===== src/rtl/tilt_square_seq_pkg.sv =====
// Shared definitions for the sequential shift-add squarer: default widths,
// the saturation constant for the default result width, and the FSM encoding.
package tilt_square_seq_pkg;

   localparam int IN_W_DEF  = 12;
   localparam int OUT_W_DEF = 22;

   // Largest representable result at the default result width.
   localparam logic [21:0] SAT_VAL = 22'h3FFFFF;

   typedef enum logic [1:0] {
      ST_IDLE = 2'd0,
      ST_CALC = 2'd1,
      ST_DONE = 2'd2
   } state_t;

endpackage


===== src/rtl/tilt_square_seq_if.sv =====
// Request/result bundle for tilt_square_seq.
// Handshake: start is a request that the block accepts only in IDLE or DONE;
// a request seen in CALC is dropped, not queued. ready is a one-cycle pulse
// marking a fresh out/sat pair, which then holds until the next pulse.
// busy is high for exactly the cycles spent computing.
interface tilt_square_seq_if #(
   parameter int IN_W  = 12,
   parameter int OUT_W = 22
);

   logic [IN_W-1:0]  in;
   logic             start;
   logic [OUT_W-1:0] out;
   logic             ready;
   logic             busy;
   logic             sat;

   // Requester side: drives operand and start, observes results.
   modport master (
      output in,
      output start,
      input  out,
      input  ready,
      input  busy,
      input  sat
   );

   // Squarer side.
   modport slave (
      input  in,
      input  start,
      output out,
      output ready,
      output busy,
      output sat
   );

endinterface


===== src/rtl/tilt_square_seq.sv =====
// Sequential squarer: one shift-add iteration per cycle over IN_W cycles,
// result saturated to OUT_W bits and held until the next result.
module tilt_square_seq
   import tilt_square_seq_pkg::*;
#(
   parameter int IN_W  = IN_W_DEF,
   parameter int OUT_W = OUT_W_DEF
) (
   input  logic               clk,
   input  logic               reset,
   tilt_square_seq_if.slave   bus,
   output state_t             dbg_state
);

   localparam int ACC_W = 2 * IN_W;
   localparam int CNT_W = $clog2(IN_W + 1);

   // Default width shares the package constant; other widths saturate to all ones.
   localparam logic [OUT_W-1:0] SAT_OUT =
      (OUT_W == OUT_W_DEF) ? OUT_W'(SAT_VAL) : {OUT_W{1'b1}};

   state_t            state_q;
   state_t            state_d;
   logic [IN_W-1:0]   mcand_q;
   logic [IN_W-1:0]   mplier_q;
   logic [ACC_W-1:0]  acc_q;
   logic [ACC_W-1:0]  acc_nxt;
   logic [ACC_W-1:0]  addend;
   logic [CNT_W-1:0]  cnt_q;
   logic [CNT_W-1:0]  idx;
   logic [OUT_W-1:0]  out_q;
   logic              sat_q;
   logic              accept;
   logic              last_iter;
   logic              acc_over;

   // Iteration datapath: next accumulator value and saturation detect.
   always_comb begin
      accept    = bus.start && (state_q == ST_IDLE || state_q == ST_DONE);
      last_iter = (state_q == ST_CALC) && (cnt_q == CNT_W'(1));
      // Counter runs IN_W..1, so the iteration index runs 0..IN_W-1.
      idx       = CNT_W'(IN_W) - cnt_q;
      addend    = {{IN_W{1'b0}}, mcand_q} << idx;
      acc_nxt   = mplier_q[0] ? (acc_q + addend) : acc_q;
      acc_over  = |(acc_nxt >> OUT_W);
   end

   // FSM next state.
   always_comb begin
      state_d = state_q;
      case (state_q)
         ST_IDLE: if (bus.start) state_d = ST_CALC;
         ST_CALC: if (cnt_q == CNT_W'(1)) state_d = ST_DONE;
         ST_DONE: state_d = bus.start ? ST_CALC : ST_IDLE;
         default: state_d = ST_IDLE;
      endcase
   end

   // FSM state register; reset wins over a coincident start.
   always_ff @(posedge clk or posedge reset) begin
      if (reset) state_q <= ST_IDLE;
      else       state_q <= state_d;
   end

   // Operand load, shift-add iteration and result capture on the final iteration.
   always_ff @(posedge clk or posedge reset) begin
      if (reset) begin
         mcand_q  <= '0;
         mplier_q <= '0;
         acc_q    <= '0;
         cnt_q    <= '0;
         out_q    <= '0;
         sat_q    <= 1'b0;
      end else if (accept) begin
         mcand_q  <= bus.in;
         mplier_q <= bus.in;
         acc_q    <= '0;
         cnt_q    <= CNT_W'(IN_W);
      end else if (state_q == ST_CALC) begin
         acc_q    <= acc_nxt;
         mplier_q <= mplier_q >> 1;
         cnt_q    <= cnt_q - CNT_W'(1);
         if (last_iter) begin
            out_q <= acc_over ? SAT_OUT : acc_nxt[OUT_W-1:0];
            sat_q <= acc_over;
         end
      end
   end

   assign bus.out   = out_q;
   assign bus.sat   = sat_q;
   assign bus.ready = (state_q == ST_DONE);
   assign bus.busy  = (state_q == ST_CALC);
   assign dbg_state = state_q;

endmodule


===== src/flat_wrapper.sv =====
// flat-port wrapper written by rule: the top's interface ports become plain ports
module tilt_square_seq_flat import tilt_square_seq_pkg::*;
#(
   parameter int IN_W  = IN_W_DEF,
   parameter int OUT_W = OUT_W_DEF
)
  (clk, reset, dbg_state, bus_in, bus_start, bus_out, bus_ready, bus_busy, bus_sat);
  tilt_square_seq_if #(.IN_W(IN_W), .OUT_W(OUT_W)) bus_i ();
  input  logic clk;
  input  logic reset;
  output state_t dbg_state;
  input wire logic [$bits(bus_i.in)-1:0] bus_in;
  input wire logic [$bits(bus_i.start)-1:0] bus_start;
  output wire logic [$bits(bus_i.out)-1:0] bus_out;
  output wire logic [$bits(bus_i.ready)-1:0] bus_ready;
  output wire logic [$bits(bus_i.busy)-1:0] bus_busy;
  output wire logic [$bits(bus_i.sat)-1:0] bus_sat;
  assign bus_i.in = bus_in;
  assign bus_i.start = bus_start;
  assign bus_out = bus_i.out;
  assign bus_ready = bus_i.ready;
  assign bus_busy = bus_i.busy;
  assign bus_sat = bus_i.sat;
  tilt_square_seq #(.IN_W(IN_W), .OUT_W(OUT_W)) u_core (.clk(clk), .reset(reset), .bus(bus_i), .dbg_state(dbg_state));
endmodule

===== config.mk =====
export PLATFORM = asap7
export DESIGN_NAME = tilt_square_seq_flat
export DESIGN_NICKNAME = d
export VERILOG_FILES = /design/src/rtl/tilt_square_seq_pkg.sv /design/src/rtl/tilt_square_seq_if.sv /design/src/rtl/tilt_square_seq.sv /design/src/flat_wrapper.sv
export SDC_FILE = /design/constraint.sdc
export NUM_CORES = 1
export LEC_CHECK = 0
export ABC_CLOCK_PERIOD_IN_PS = 1030
export BUFFER_PORTS_ARGS = -buffer_cell BUFx2_ASAP7_75t_R
export CAP_MARGIN = 20
export CORE_MARGIN = 1
export CORE_UTILIZATION = 40
export CORNER = BC
export CTS_BUF_LIST = BUFx4_ASAP7_75t_R BUFx8_ASAP7_75t_R
export CTS_CLUSTER_SIZE = 25
export DETAILED_ROUTE_END_ITERATION = 16
export GPL_TIMING_DRIVEN = 0
export PLACE_DENSITY = 0.57
export SYNTH_ARGS = -nofsm -noshare
export SYNTH_HDL_FRONTEND = slang
export SYNTH_SLANG_ARGS = --single-unit

===== constraint.sdc =====
# times in ps, capacitances in fF
create_clock -name clk -period 1030 [get_ports clk]
set_input_delay 0 -clock clk [delete_from_list [all_inputs] [get_ports clk]]
set_output_delay 0 -clock clk [all_outputs]
set_load 5 [all_outputs]

==> results.ini, run 1 <==
[timing]
fmax_mhz=2091
setup_violations=0
skew_ps=4.399
min_period_ps=478.1
max-slew-margin-rel_pct=76.80
finalCritPeriodShare_pct=46.42
finalSetupTns_ps=0
slew_violations=0
rsz0062_at_grt=false
hold_viol=0
max_slew.worst_pin.slew_ps=74.25

[critical_path]
r2r_slack_ps=552
cp_slowest_cell=DFFASRHQNx1
worstReg2RegStart=u_core.cnt_q[1]
worstPathArrival_ps=523
worstPathRequired_ps=1075
crit_path_max_fanout=10
r2r-end=u_core.bus.out[4]
worst_setup_path_end_kind=flop
slowest_delay_ps=50
worst_setup_path_start_kind=flop
r2r_cells=19
worstSetupPathType=reg -> reg
path_cells=BUFx6f > BUFx12f > NOR2x1 > AO32x1 > BUFx2 > NAND2x1 > FAx1 > NAND2x1 > MAJx2 > AND4x1 > AOI221x1 > AOI21x1 > OA211x2 > NOR2x1 > AO22x1 > OR4x1 > NOR3x2 > BUFx6f > AOI22x1

[run_status]
status=completed

[global_routing]
grtUsageTotal_pct=9.461
grt_pass1_vias=7271
grt_pass1_wl_um=3864
overflow=0
grt_max_degree=40

[yosys]
yosysSeqAreaShare_pct=28.77
synth.distinct_cells=45
synth_largest_area_cell=DFFASRHQNx1
ys.flop_type=DFFASRHQNx1
synth_area_leaders=DFFASRHQNx1 (29%), XNOR2x2 (5.8%), AO21x1 (5.3%), OA21x2 (4.8%), OA211x2 (4.4%)
syn_area_per_cell_um2=0.1330
synth_commonest_cells=DFFASRHQNx1 (77), INVx1 (70), AO21x1 (62), OA21x2 (48), OR3x1 (48)
netlist_area_um2=101.5
ys_ff_latch=77
syn_inst=763
synth_top_area_share_pct=28.77
synth_warnings=1
yosysMostFrequentCell=DFFASRHQNx1
synthArstFlopShare_pct=100.0

[finish]
syn_to_final_growth_pct=16.45
final_cells=1073
n_antenna_cell=0
seq_area_um2=29.19
nNetsFinal=968
layout-drive-gt1-share_pct=43.57
multi_input_area_um2=64.76
nFillCells=1329

[floorplan]
core_um2=248.6
num_io_pins=42
die_h_um=17.93
start_util_pct=40.81
die_width_um=17.93
die_area_um2=321.3
std_cell_rows=58

[clock_network]
clk_path_buf_depth=2
cts_tree=done
cts-root-buf=BUFx4
cts_buffers=9
post-cts-setup-buffer-count=0
h-tree-depth=3
clk_pin_slew_ps=21
insertion_delay_ps=51
cts_sinks=77

[drt]
wl_per_cell_um=2.324
via_count=7934
ant_nets=0
wirelength_um=2494
drc=0
drt-initial-drc-count=120
dr.pass1.iters=4
vias_per_cell=7.394

[placement]
port_buffers=41
dp_hpwl_um=1967
dp_cells=998
gp_congestion=0.5956

[hold_path]
hold_class=in -> async

[flow_run]
maxCapViolations=0

[cells in the final DEF (no fill, tap or decap), types with 13 or more instances in the layout]
master / instances
AO21x1: 62
TIEHIx1: 77
OR2x2: 33
INVx1: 69
OAI22x1: 14
AND2x2: 33
DFFASRHQNx1: 77
OR3x1: 48
OA21x2: 48
NAND2x1: 39
XNOR2x2: 37
OR4x1: 19
NOR2x1: 23
AND3x1: 17
AO32x1: 13
OA211x2: 38
AOI22x1: 16
BUFx2: 140
[kinds of logic after synthesis]
kind of cell	Yosys count	share of synthesized area, %
adders and majority gates	11	1.494
buffers and inverters	123	7.357
other	1	0.04311
and+or+nand+nor	240	22.17
DFF	77	28.77
xor gates and xnor gates	48	7.616
AOI/OAI and AO/OA	263	32.55
[worst max-delay path, delay by kind of cell (launching register included)]
kind	cells	cell delay (ps)
simple gates	7	148
buf+inv	4	81
fa+ha+maj	2	52
compound gates	6	128
flops	1	50
[sequential cells by signal, summed over array words and instances (netlist names)]
signal,cells
u_core.acc_q,24
u_core.bus.out,22
u_core.bus.sat,1
u_core.cnt_q,4
u_core.dbg_state,2
u_core.mcand_q,12
u_core.mplier_q,12
[repair_timing]
action / 4_1_cts / 5_1_grt
gates resized for setup: 0 / 0
hold buffers: 58 / 1
endpoints found under the hold margin: 102 / 2
[layout make-up]
type / count / area share, %
clock inverters: 6 / 0.8021
repair buffers: 102 / 6.713
multi-input cells: 562 / 54.81
flip-flops and latches: 77 / 24.70
tie cells: 77 / 2.850
well taps: 116 / 2.863
clock buffers: 10 / 0.9255
inverters: 72 / 2.702
plain buffers: 51 / 3.628
[worst max-delay path by stage]
stage / startpoint / endpoint / slack, ps / cells after the start
6_report: u_core.cnt_q[1] / u_core.bus.out[4] / 552 / 19
5_1_grt: u_core.cnt_q[1] / u_core.bus.out[12] / 532 / 19
4_1_cts: u_core.cnt_q[1] / u_core.bus.out[12] / 550 / 19
3_5_place_dp: u_core.cnt_q[1] / u_core.bus.out[5] / 554 / 19
3_3_place_gp: u_core.cnt_q[1] / u_core.bus.out[5] / 555 / 19
2_1_floorplan: u_core.cnt_q[1] / u_core.bus.out[18] / 604 / 18
[stage by stage]
stage | hold slack, ps | cell area (µm²) | utilization [%] | setup WS [ps]
6_report | 9.453 | 118.2 | 47.53 | 551.9
3_3_place_gp | 15.83 | 111.2 | 44.71 | 555.3
5_1_grt | 6.336 | 118.2 | 47.53 | 531.8
2_1_floorplan | 2.919 | 104.8 | - | 604.0
4_1_cts | 0.2368 | 118.1 | 47.50 | 550.4
3_5_place_dp | 10.12 | 111.8 | 44.97 | 553.9
[routing by layer]
metal,up-vias,share of wire [%],track usage [%],routed length [µm]
M3,332,52,20.37,1292
M1,3045,-,-,-
M4,35,6.0,1.899,150
M5,0,1.3,1.661,32
M2,4522,41,21.79,1019
M6,0,0,0,0
M7,-,0,0,0
Power of run 1 is not shown: default switching activity piles up to over one toggle a cycle in this logic, so the estimate is an artifact.
==> run 2, diff against run 1 <==
--- a/config.mk
+++ b/config.mk
@@ -5,7 +5,8 @@
 export SDC_FILE = /design/constraint.sdc
 export NUM_CORES = 1
 export LEC_CHECK = 0
-export ABC_CLOCK_PERIOD_IN_PS = 1030
+export ABC_AREA = 1
+export ABC_CLOCK_PERIOD_IN_PS = 430
 export BUFFER_PORTS_ARGS = -buffer_cell BUFx2_ASAP7_75t_R
 export CAP_MARGIN = 20
 export CORE_MARGIN = 1
@@ -15,7 +16,7 @@
 export CTS_CLUSTER_SIZE = 25
 export DETAILED_ROUTE_END_ITERATION = 16
 export GPL_TIMING_DRIVEN = 0
-export PLACE_DENSITY = 0.57
+export PLACE_DENSITY = 0.59
 export SYNTH_ARGS = -nofsm -noshare
 export SYNTH_HDL_FRONTEND = slang
 export SYNTH_SLANG_ARGS = --single-unit
==> constraint.sdc (replaced) <==
# times in ps, capacitances in fF
create_clock -name clk -period 430 [get_ports clk]
set_input_delay 0 -clock clk [delete_from_list [all_inputs] [get_ports clk]]
set_output_delay 0 -clock clk [all_outputs]
set_load 5 [all_outputs]
==> results.ini, run 2 <==
[timing]
max_slew.worst_pin.slew_ps=64.10  ; -10.15 ps
finalCritPeriodShare_pct=96.10  ; +50 points
fmax_mhz=2420  ; +16%
skew_ps=4.314  ; -0.08468 ps
max-slew-margin-rel_pct=79.97  ; +3.2 points
hold_viol=0  ; unchanged
slew_violations=0  ; unchanged
setup_violations=0  ; unchanged
min_period_ps=413.2  ; -64.90 ps

[clock_network]
cts-root-buf=BUFx4
insertion_delay_ps=52  ; +2 ps
clk_pin_slew_ps=22  ; about the same
cts_sinks=77  ; unchanged
clk_path_buf_depth=2  ; unchanged
cts_buffers=9  ; unchanged
h-tree-depth=3  ; unchanged
cts_tree=done

[yosys]
syn_area_per_cell_um2=0.1229  ; -7.6%
ys_ff_latch=77  ; unchanged
synth_top_area_share_pct=27.29  ; -1.5 points
syn_inst=870  ; +14%
yosysMostFrequentCell=NOR2x1
synth_area_leaders=DFFASRHQNx1 (27%), NOR2x1 (11%), OAI21x1 (10%), AOI21x1 (9.9%), NAND2x1 (5.8%)
yosysSeqAreaShare_pct=27.29  ; -1.5 points
synth_largest_area_cell=DFFASRHQNx1
synthArstFlopShare_pct=100.0  ; unchanged
ys.flop_type=DFFASRHQNx1
synth_commonest_cells=NOR2x1 (137), INVx1 (129), OAI21x1 (92), AOI21x1 (91), DFFASRHQNx1 (77)
netlist_area_um2=106.9  ; +5.4%
synth_warnings=1  ; unchanged
synth.distinct_cells=37  ; -18%

[critical_path]
worst_setup_path_end_kind=flop
crit_path_max_fanout=10  ; unchanged
cp_slowest_cell=DFFASRHQNx1
worstSetupPathType=reg -> reg
worstPathArrival_ps=451  ; -72 ps
path_cells=BUFx3 > BUFx12f > AOI21x1 > XOR2x2 > BUFx6f > BUFx12f > OAI21x1 > AOI21x1 > NOR2x1 > NAND2x1 > NOR2x1 > NAND3x1 > AOI21x1 > OAI21x1 > NAND2x1 > OAI21x1 > NOR3x2 > BUFx12f > AOI21x1
worst_setup_path_start_kind=flop
worstPathRequired_ps=468  ; -607 ps
slowest_delay_ps=48  ; -2 ps
path_common_cell=AOI21x1

[floorplan]
core_um2=264.2  ; +6.3%
die_width_um=18.35  ; +2.4%
die_h_um=18.35  ; +2.4%
num_io_pins=42  ; unchanged
std_cell_rows=60  ; +3.4%
start_util_pct=40.48  ; -0.33 points
die_area_um2=336.8  ; +4.8%

[flow_run]
maxCapViolations=0  ; unchanged

[drt]
wl_m4_um=172  ; +15%
ant_nets=0  ; unchanged
vias_per_cell=6.753  ; -8.7%
drc=0  ; unchanged
via_count=8063  ; +1.6%
wl_m2_um=1027  ; +0.79%
wl_per_cell_um=2.111  ; -9.2%
drt-initial-drc-count=168  ; +40%
dr.pass1.iters=3  ; -1
m3_wirelength_um=1287  ; -0.39%
wirelength_um=2520  ; +1.0%

[finish]
final_cell_mix=NOR2x1 (137), INVx1 (128), BUFx2 (105)
syn_to_final_growth_pct=17.04
nNetsFinal=1085  ; +12%
nFillCells=1510  ; +14%
postLayoutCoreUtil_pct=47.38  ; -0.15 points
largest_reg_flops=24  ; unchanged
regMostFlops=u_core.acc_q
layout-drive-gt1-share_pct=24.02  ; -20 points
n_antenna_cell=0  ; unchanged
layout_commonest_cell=NOR2x1

[placement]
dp_hpwl_um=2020  ; +2.7%
port_buffers=41  ; unchanged
gp_congestion=0.5896  ; -1.0%

[global_routing]
grt_pass1_vias=7180  ; -1.3%
grt_max_degree=40  ; unchanged
overflow=0  ; unchanged
grt_pass1_wl_um=3894  ; +0.78%
grtUsageTotal_pct=9.104  ; -0.36 points

[hold_path]
hold_class=in -> reg

[run_status]
status=completed

[run 2: final timing paths]
path / from / to / slack, ps / cells after the start
worst max-delay path: u_core.cnt_q[0] / u_core.bus.out[0] / 17 / 19
worst min-delay path: bus_in[8] / u_core.mcand_q[8] / 6 / 6
worst max register to register: u_core.cnt_q[0] / u_core.bus.out[0] / 17 / 19
worst min register to register: u_core.mplier_q[8] / u_core.mplier_q[8] / 39 / 1
max in group asynchronous: reset / u_core.mcand_q[3] / 371 / 8
min in group asynchronous: reset / u_core.acc_q[5] / 6 / 7
[run 2: timing repair]
action,CTS,global route
gates resized for setup,0,2
hold buffers,45,0
pin swaps,0,15
cloned,0,0
endpoints found under the setup margin,7,20
setup buffers,2,22
endpoints found under the hold margin,101,0
[run 2: worst max-delay path: cells and delay by family (launching register included)]
family                 cells  cell delay [ps]
AND/OR/NAND/NOR            6              103
AO/OA/AOI/OAI              7               97
buffers and inverters      5               95
flip-flops                 1               48
XOR/XNOR                   1               39
[run 2: area by class of cell]
type                            count  area (µm²)  share of cell area, %
Multi-Input combinational cell    618       66.98                  53.51
Sequential cell                    77       29.19                  23.32
Timing Repair Buffer              112       9.069                  7.245
Inverter                          135       6.036                  4.822
Buffer                             39       4.797                  3.832
Tap cell                          120       3.499                  2.796
Tie cell                           77       3.368                  2.691
Clock inverter                      7       1.312                  1.048
Clock buffer                        9      0.9185                 0.7338
[run 2: cell families (layout without fill, tap and decap cells)]
family,after synthesis,in the layout,synth area share (%)
buffers and inverters,174,302,10.09
adders and majority gates,2,2,0.3136
other,1,77,0.04090
DFF,77,77,27.29
xor gates and xnor gates,32,32,4.813
and+or+nand+nor,298,298,27.40
AOI/OAI and AO/OA,286,286,30.05
[run 2: metal layers]
metal / global-route usage, % / share of wire, % / up-vias
M1: - / - / 3144
M2: 22.10 / 41 / 4529
M3: 18.98 / 51 / 348
M4: 1.781 / 6.8 / 42
M5: 1.246 / 1.3 / 0
M6: 0 / 0 / 0
M7: 0 / 0 / -
[run 2: through the flow]
step | cell area [µm²] | instances | TNS [ps] | setup slack [ps] | hold slack (ps)
5_1_grt | 125.2 | 1194 | -0.1562 | -0.1562 | 2.384
2_1_floorplan | 110.3 | 946 | 0 | 48.29 | 11.77
4_1_cts | 123.1 | 1172 | 0 | 5.196 | 2.701
6_report | 125.2 | 1194 | 0 | 16.75 | 5.653
3_3_place_gp | 116.8 | 1107 | 0 | 3.422 | 25.06
3_5_place_dp | 117.4 | 1109 | 0 | 2.998 | 10.35
Power of run 2 is left out for the same reason.
==> run 3, diff against run 2 <==
--- a/config.mk
+++ b/config.mk
@@ -6,9 +6,11 @@
 export NUM_CORES = 1
 export LEC_CHECK = 0
 export ABC_AREA = 1
-export ABC_CLOCK_PERIOD_IN_PS = 430
+export ABC_CLOCK_PERIOD_IN_PS = 380
 export BUFFER_PORTS_ARGS = -buffer_cell BUFx2_ASAP7_75t_R
 export CAP_MARGIN = 20
+export CELL_PAD_IN_SITES_DETAIL_PLACEMENT = 1
+export CELL_PAD_IN_SITES_GLOBAL_PLACEMENT = 1
 export CORE_MARGIN = 1
 export CORE_UTILIZATION = 40
 export CORNER = BC
@@ -16,7 +18,7 @@
 export CTS_CLUSTER_SIZE = 25
 export DETAILED_ROUTE_END_ITERATION = 16
 export GPL_TIMING_DRIVEN = 0
-export PLACE_DENSITY = 0.59
+export PLACE_DENSITY = 0.71
 export SYNTH_ARGS = -nofsm -noshare
 export SYNTH_HDL_FRONTEND = slang
 export SYNTH_SLANG_ARGS = --single-unit
==> constraint.sdc (replaced) <==
# times in ps, capacitances in fF
create_clock -name clk -period 380 [get_ports clk]
set_input_delay 0 -clock clk [delete_from_list [all_inputs] [get_ports clk]]
set_output_delay 0 -clock clk [all_outputs]
set_load 5 [all_outputs]
==> results.ini, run 3 (synthesized netlist as in run 2, its figures left out) <==
[clock_network]
clk_pin_slew_ps=22  ; about the same
cts_buffers=9  ; unchanged
h-tree-depth=3  ; unchanged
clk_path_buf_depth=2  ; unchanged
cts_tree=done
cts-root-buf=BUFx4
cts_sinks=77  ; unchanged
insertion_delay_ps=50  ; -2 ps

[critical_path]
worst_setup_path_end_kind=flop
cp_slowest_cell=DFFASRHQNx1
worst_setup_path_start_kind=flop
path_cells=BUFx3 > XOR2x2 > BUFx6f > BUFx6f > NOR2x1 > OAI21x1 > BUFx3 > AOI21x1 > OAI21x1 > NAND2x2 > NOR2x1 > NAND2x1 > OAI21x1 > OAI21x1 > NAND3x1 > NAND2x1 > OAI21x1 > NOR3x2 > BUFx12f > AOI21x1
crit_start=u_core.cnt_q[0]
slowest_delay_ps=49  ; about the same
worstPathRequired_ps=416  ; -52 ps
worstPathArrival_ps=433  ; -18 ps
path_common_cell=OAI21x1
crit_path_max_fanout=10  ; unchanged
worstSetupPathType=reg -> reg
worstReg2RegStart=u_core.cnt_q[0]

[timing]
finalCritPeriodShare_pct=104.5  ; +8.4 points
max-slew-margin-rel_pct=75.90  ; -4.1 points
fmax_mhz=2518  ; +4.1%
rsz0062_at_grt=true
hold_viol=0  ; unchanged
finalSetupTns_ps=-336.0  ; -336.0 ps
setup_violations=23  ; +23
min_period_ps=397.1  ; -16.13 ps
fin_ws_ps=-17.12  ; -33.87 ps
max_slew.worst_pin.slew_ps=77.11  ; +13.01 ps
slew_violations=0  ; unchanged
skew_ps=4.719  ; +0.4050 ps

[finish]
n_antenna_cell=0  ; unchanged
postLayoutCoreUtil_pct=48.53  ; +1.1 points
layout-drive-gt1-share_pct=27.39  ; +3.4 points
nNetsFinal=1110  ; +2.3%
largest_reg_flops=24  ; unchanged
layout_commonest_cell=NOR2x1
final_cell_mix=NOR2x1 (129), INVx1 (126), BUFx2 (105)
nFillCells=1900  ; +26%
syn_to_final_growth_pct=19.88
regMostFlops=u_core.acc_q

[global_routing]
grt_max_degree=40  ; unchanged
overflow=0  ; unchanged
grt_pass1_vias=7932  ; +10%
grtUsageTotal_pct=9.862  ; +0.76 points
grt_pass1_wl_um=4224  ; +8.5%

[drt]
vias_per_cell=6.751  ; about the same
via_count=8230  ; +2.1%
dr.pass1.iters=4  ; +1
drc=0  ; unchanged
wl_per_cell_um=2.224  ; +5.4%
wirelength_um=2711  ; +7.6%
ant_nets=0  ; unchanged
drt-initial-drc-count=112  ; -33%

[placement]
dp_hpwl_um=2131  ; +5.5%
gp_congestion=0.5952  ; +0.95%
port_buffers=41  ; unchanged

[flow_run]
maxCapViolations=0  ; unchanged

[floorplan]
die_h_um=18.35  ; unchanged
std_cell_rows=60  ; unchanged
die_area_um2=336.8  ; unchanged
die_width_um=18.35  ; unchanged
num_io_pins=42  ; unchanged
core_um2=264.2  ; unchanged
start_util_pct=40.48  ; unchanged

[hold_path]
hold_class=in -> async

[run_status]
status=complete, but fails checks
violations=negative setup slack

[run 3: changes by cell type in the layout (fill, tap and decap cells not counted), sizes merged]
cell,delta
INV,+1
CKINVDC,-3
BUF,+27
[run 3: stage by stage]
step                hold slack [ps]  cells  area (µm²)  worst slack, ps
detailed placement            7.006   1109       117.4           -42.66
CTS                           2.749   1214       127.2           -12.04
global route                  2.559   1219       128.2           -31.45
finish                        4.891   1219       128.2           -17.12
global placement              25.41   1107       116.8           -41.42
floorplan                     11.77    946       110.3            1.046
[run 3: final timing paths]
check / end / depth (start not counted) / slack, ps
max: u_core.bus.out[12] / 20 / -17
min: u_core.bus.out[1] / 7 / 5
max reg2reg: u_core.bus.out[12] / 20 / -17
min reg2reg: u_core.mplier_q[6] / 1 / 40
max in group asynchronous: u_core.acc_q[15] / 8 / 317
min in group clk: u_core.mcand_q[11] / 6 / 7
[run 3: area by class of cell]
type                            instances  area, µm²  share of cell area [%]
Buffer                                 39      4.986                   3.889
Clock buffer                           11      1.123                  0.8757
Clock inverter                          5     0.4228                  0.3298
Inverter                              135      6.094                   4.754
Multi-Input combinational cell        618      67.84                   52.92
Sequential cell                        77      29.19                   22.77
Tap cell                              120      3.499                   2.729
Tie cell                               77      3.368                   2.627
Timing Repair Buffer                  137      11.68                   9.110
[run 3: per-layer routing]
metal	part of all wire [%]	vias to the layer above	wire length [µm]	track usage [%]
M7	0	-	0	0
M3	52	312	1410	21.42
M4	6.6	40	178	1.677
M5	1.2	2	32	1.234
M1	-	3193	-	-
M6	0.037	0	1	0
M2	40	4683	1088	23.26
[run 3: worst max-delay path: cells and delay by family, from the launching register on]
family	cells	cell delay [ps]
AOI/OAI and AO/OA	7	102
xor gates and xnor gates	1	27
buffers and inverters	5	93
DFF	1	49
and+or+nand+nor	7	99
[run 3: repair_timing]
item / 4_1_cts / 5_1_grt
cloned: 4 / 0
setup buffers: 40 / 5
pin swaps: 26 / 4
resized for setup: 24 / 10
endpoints found under the hold margin: 101 / 0
hold buffers: 45 / 0
setup endpoints to repair: 31 / 29
Power of run 3 is left out for the same reason.
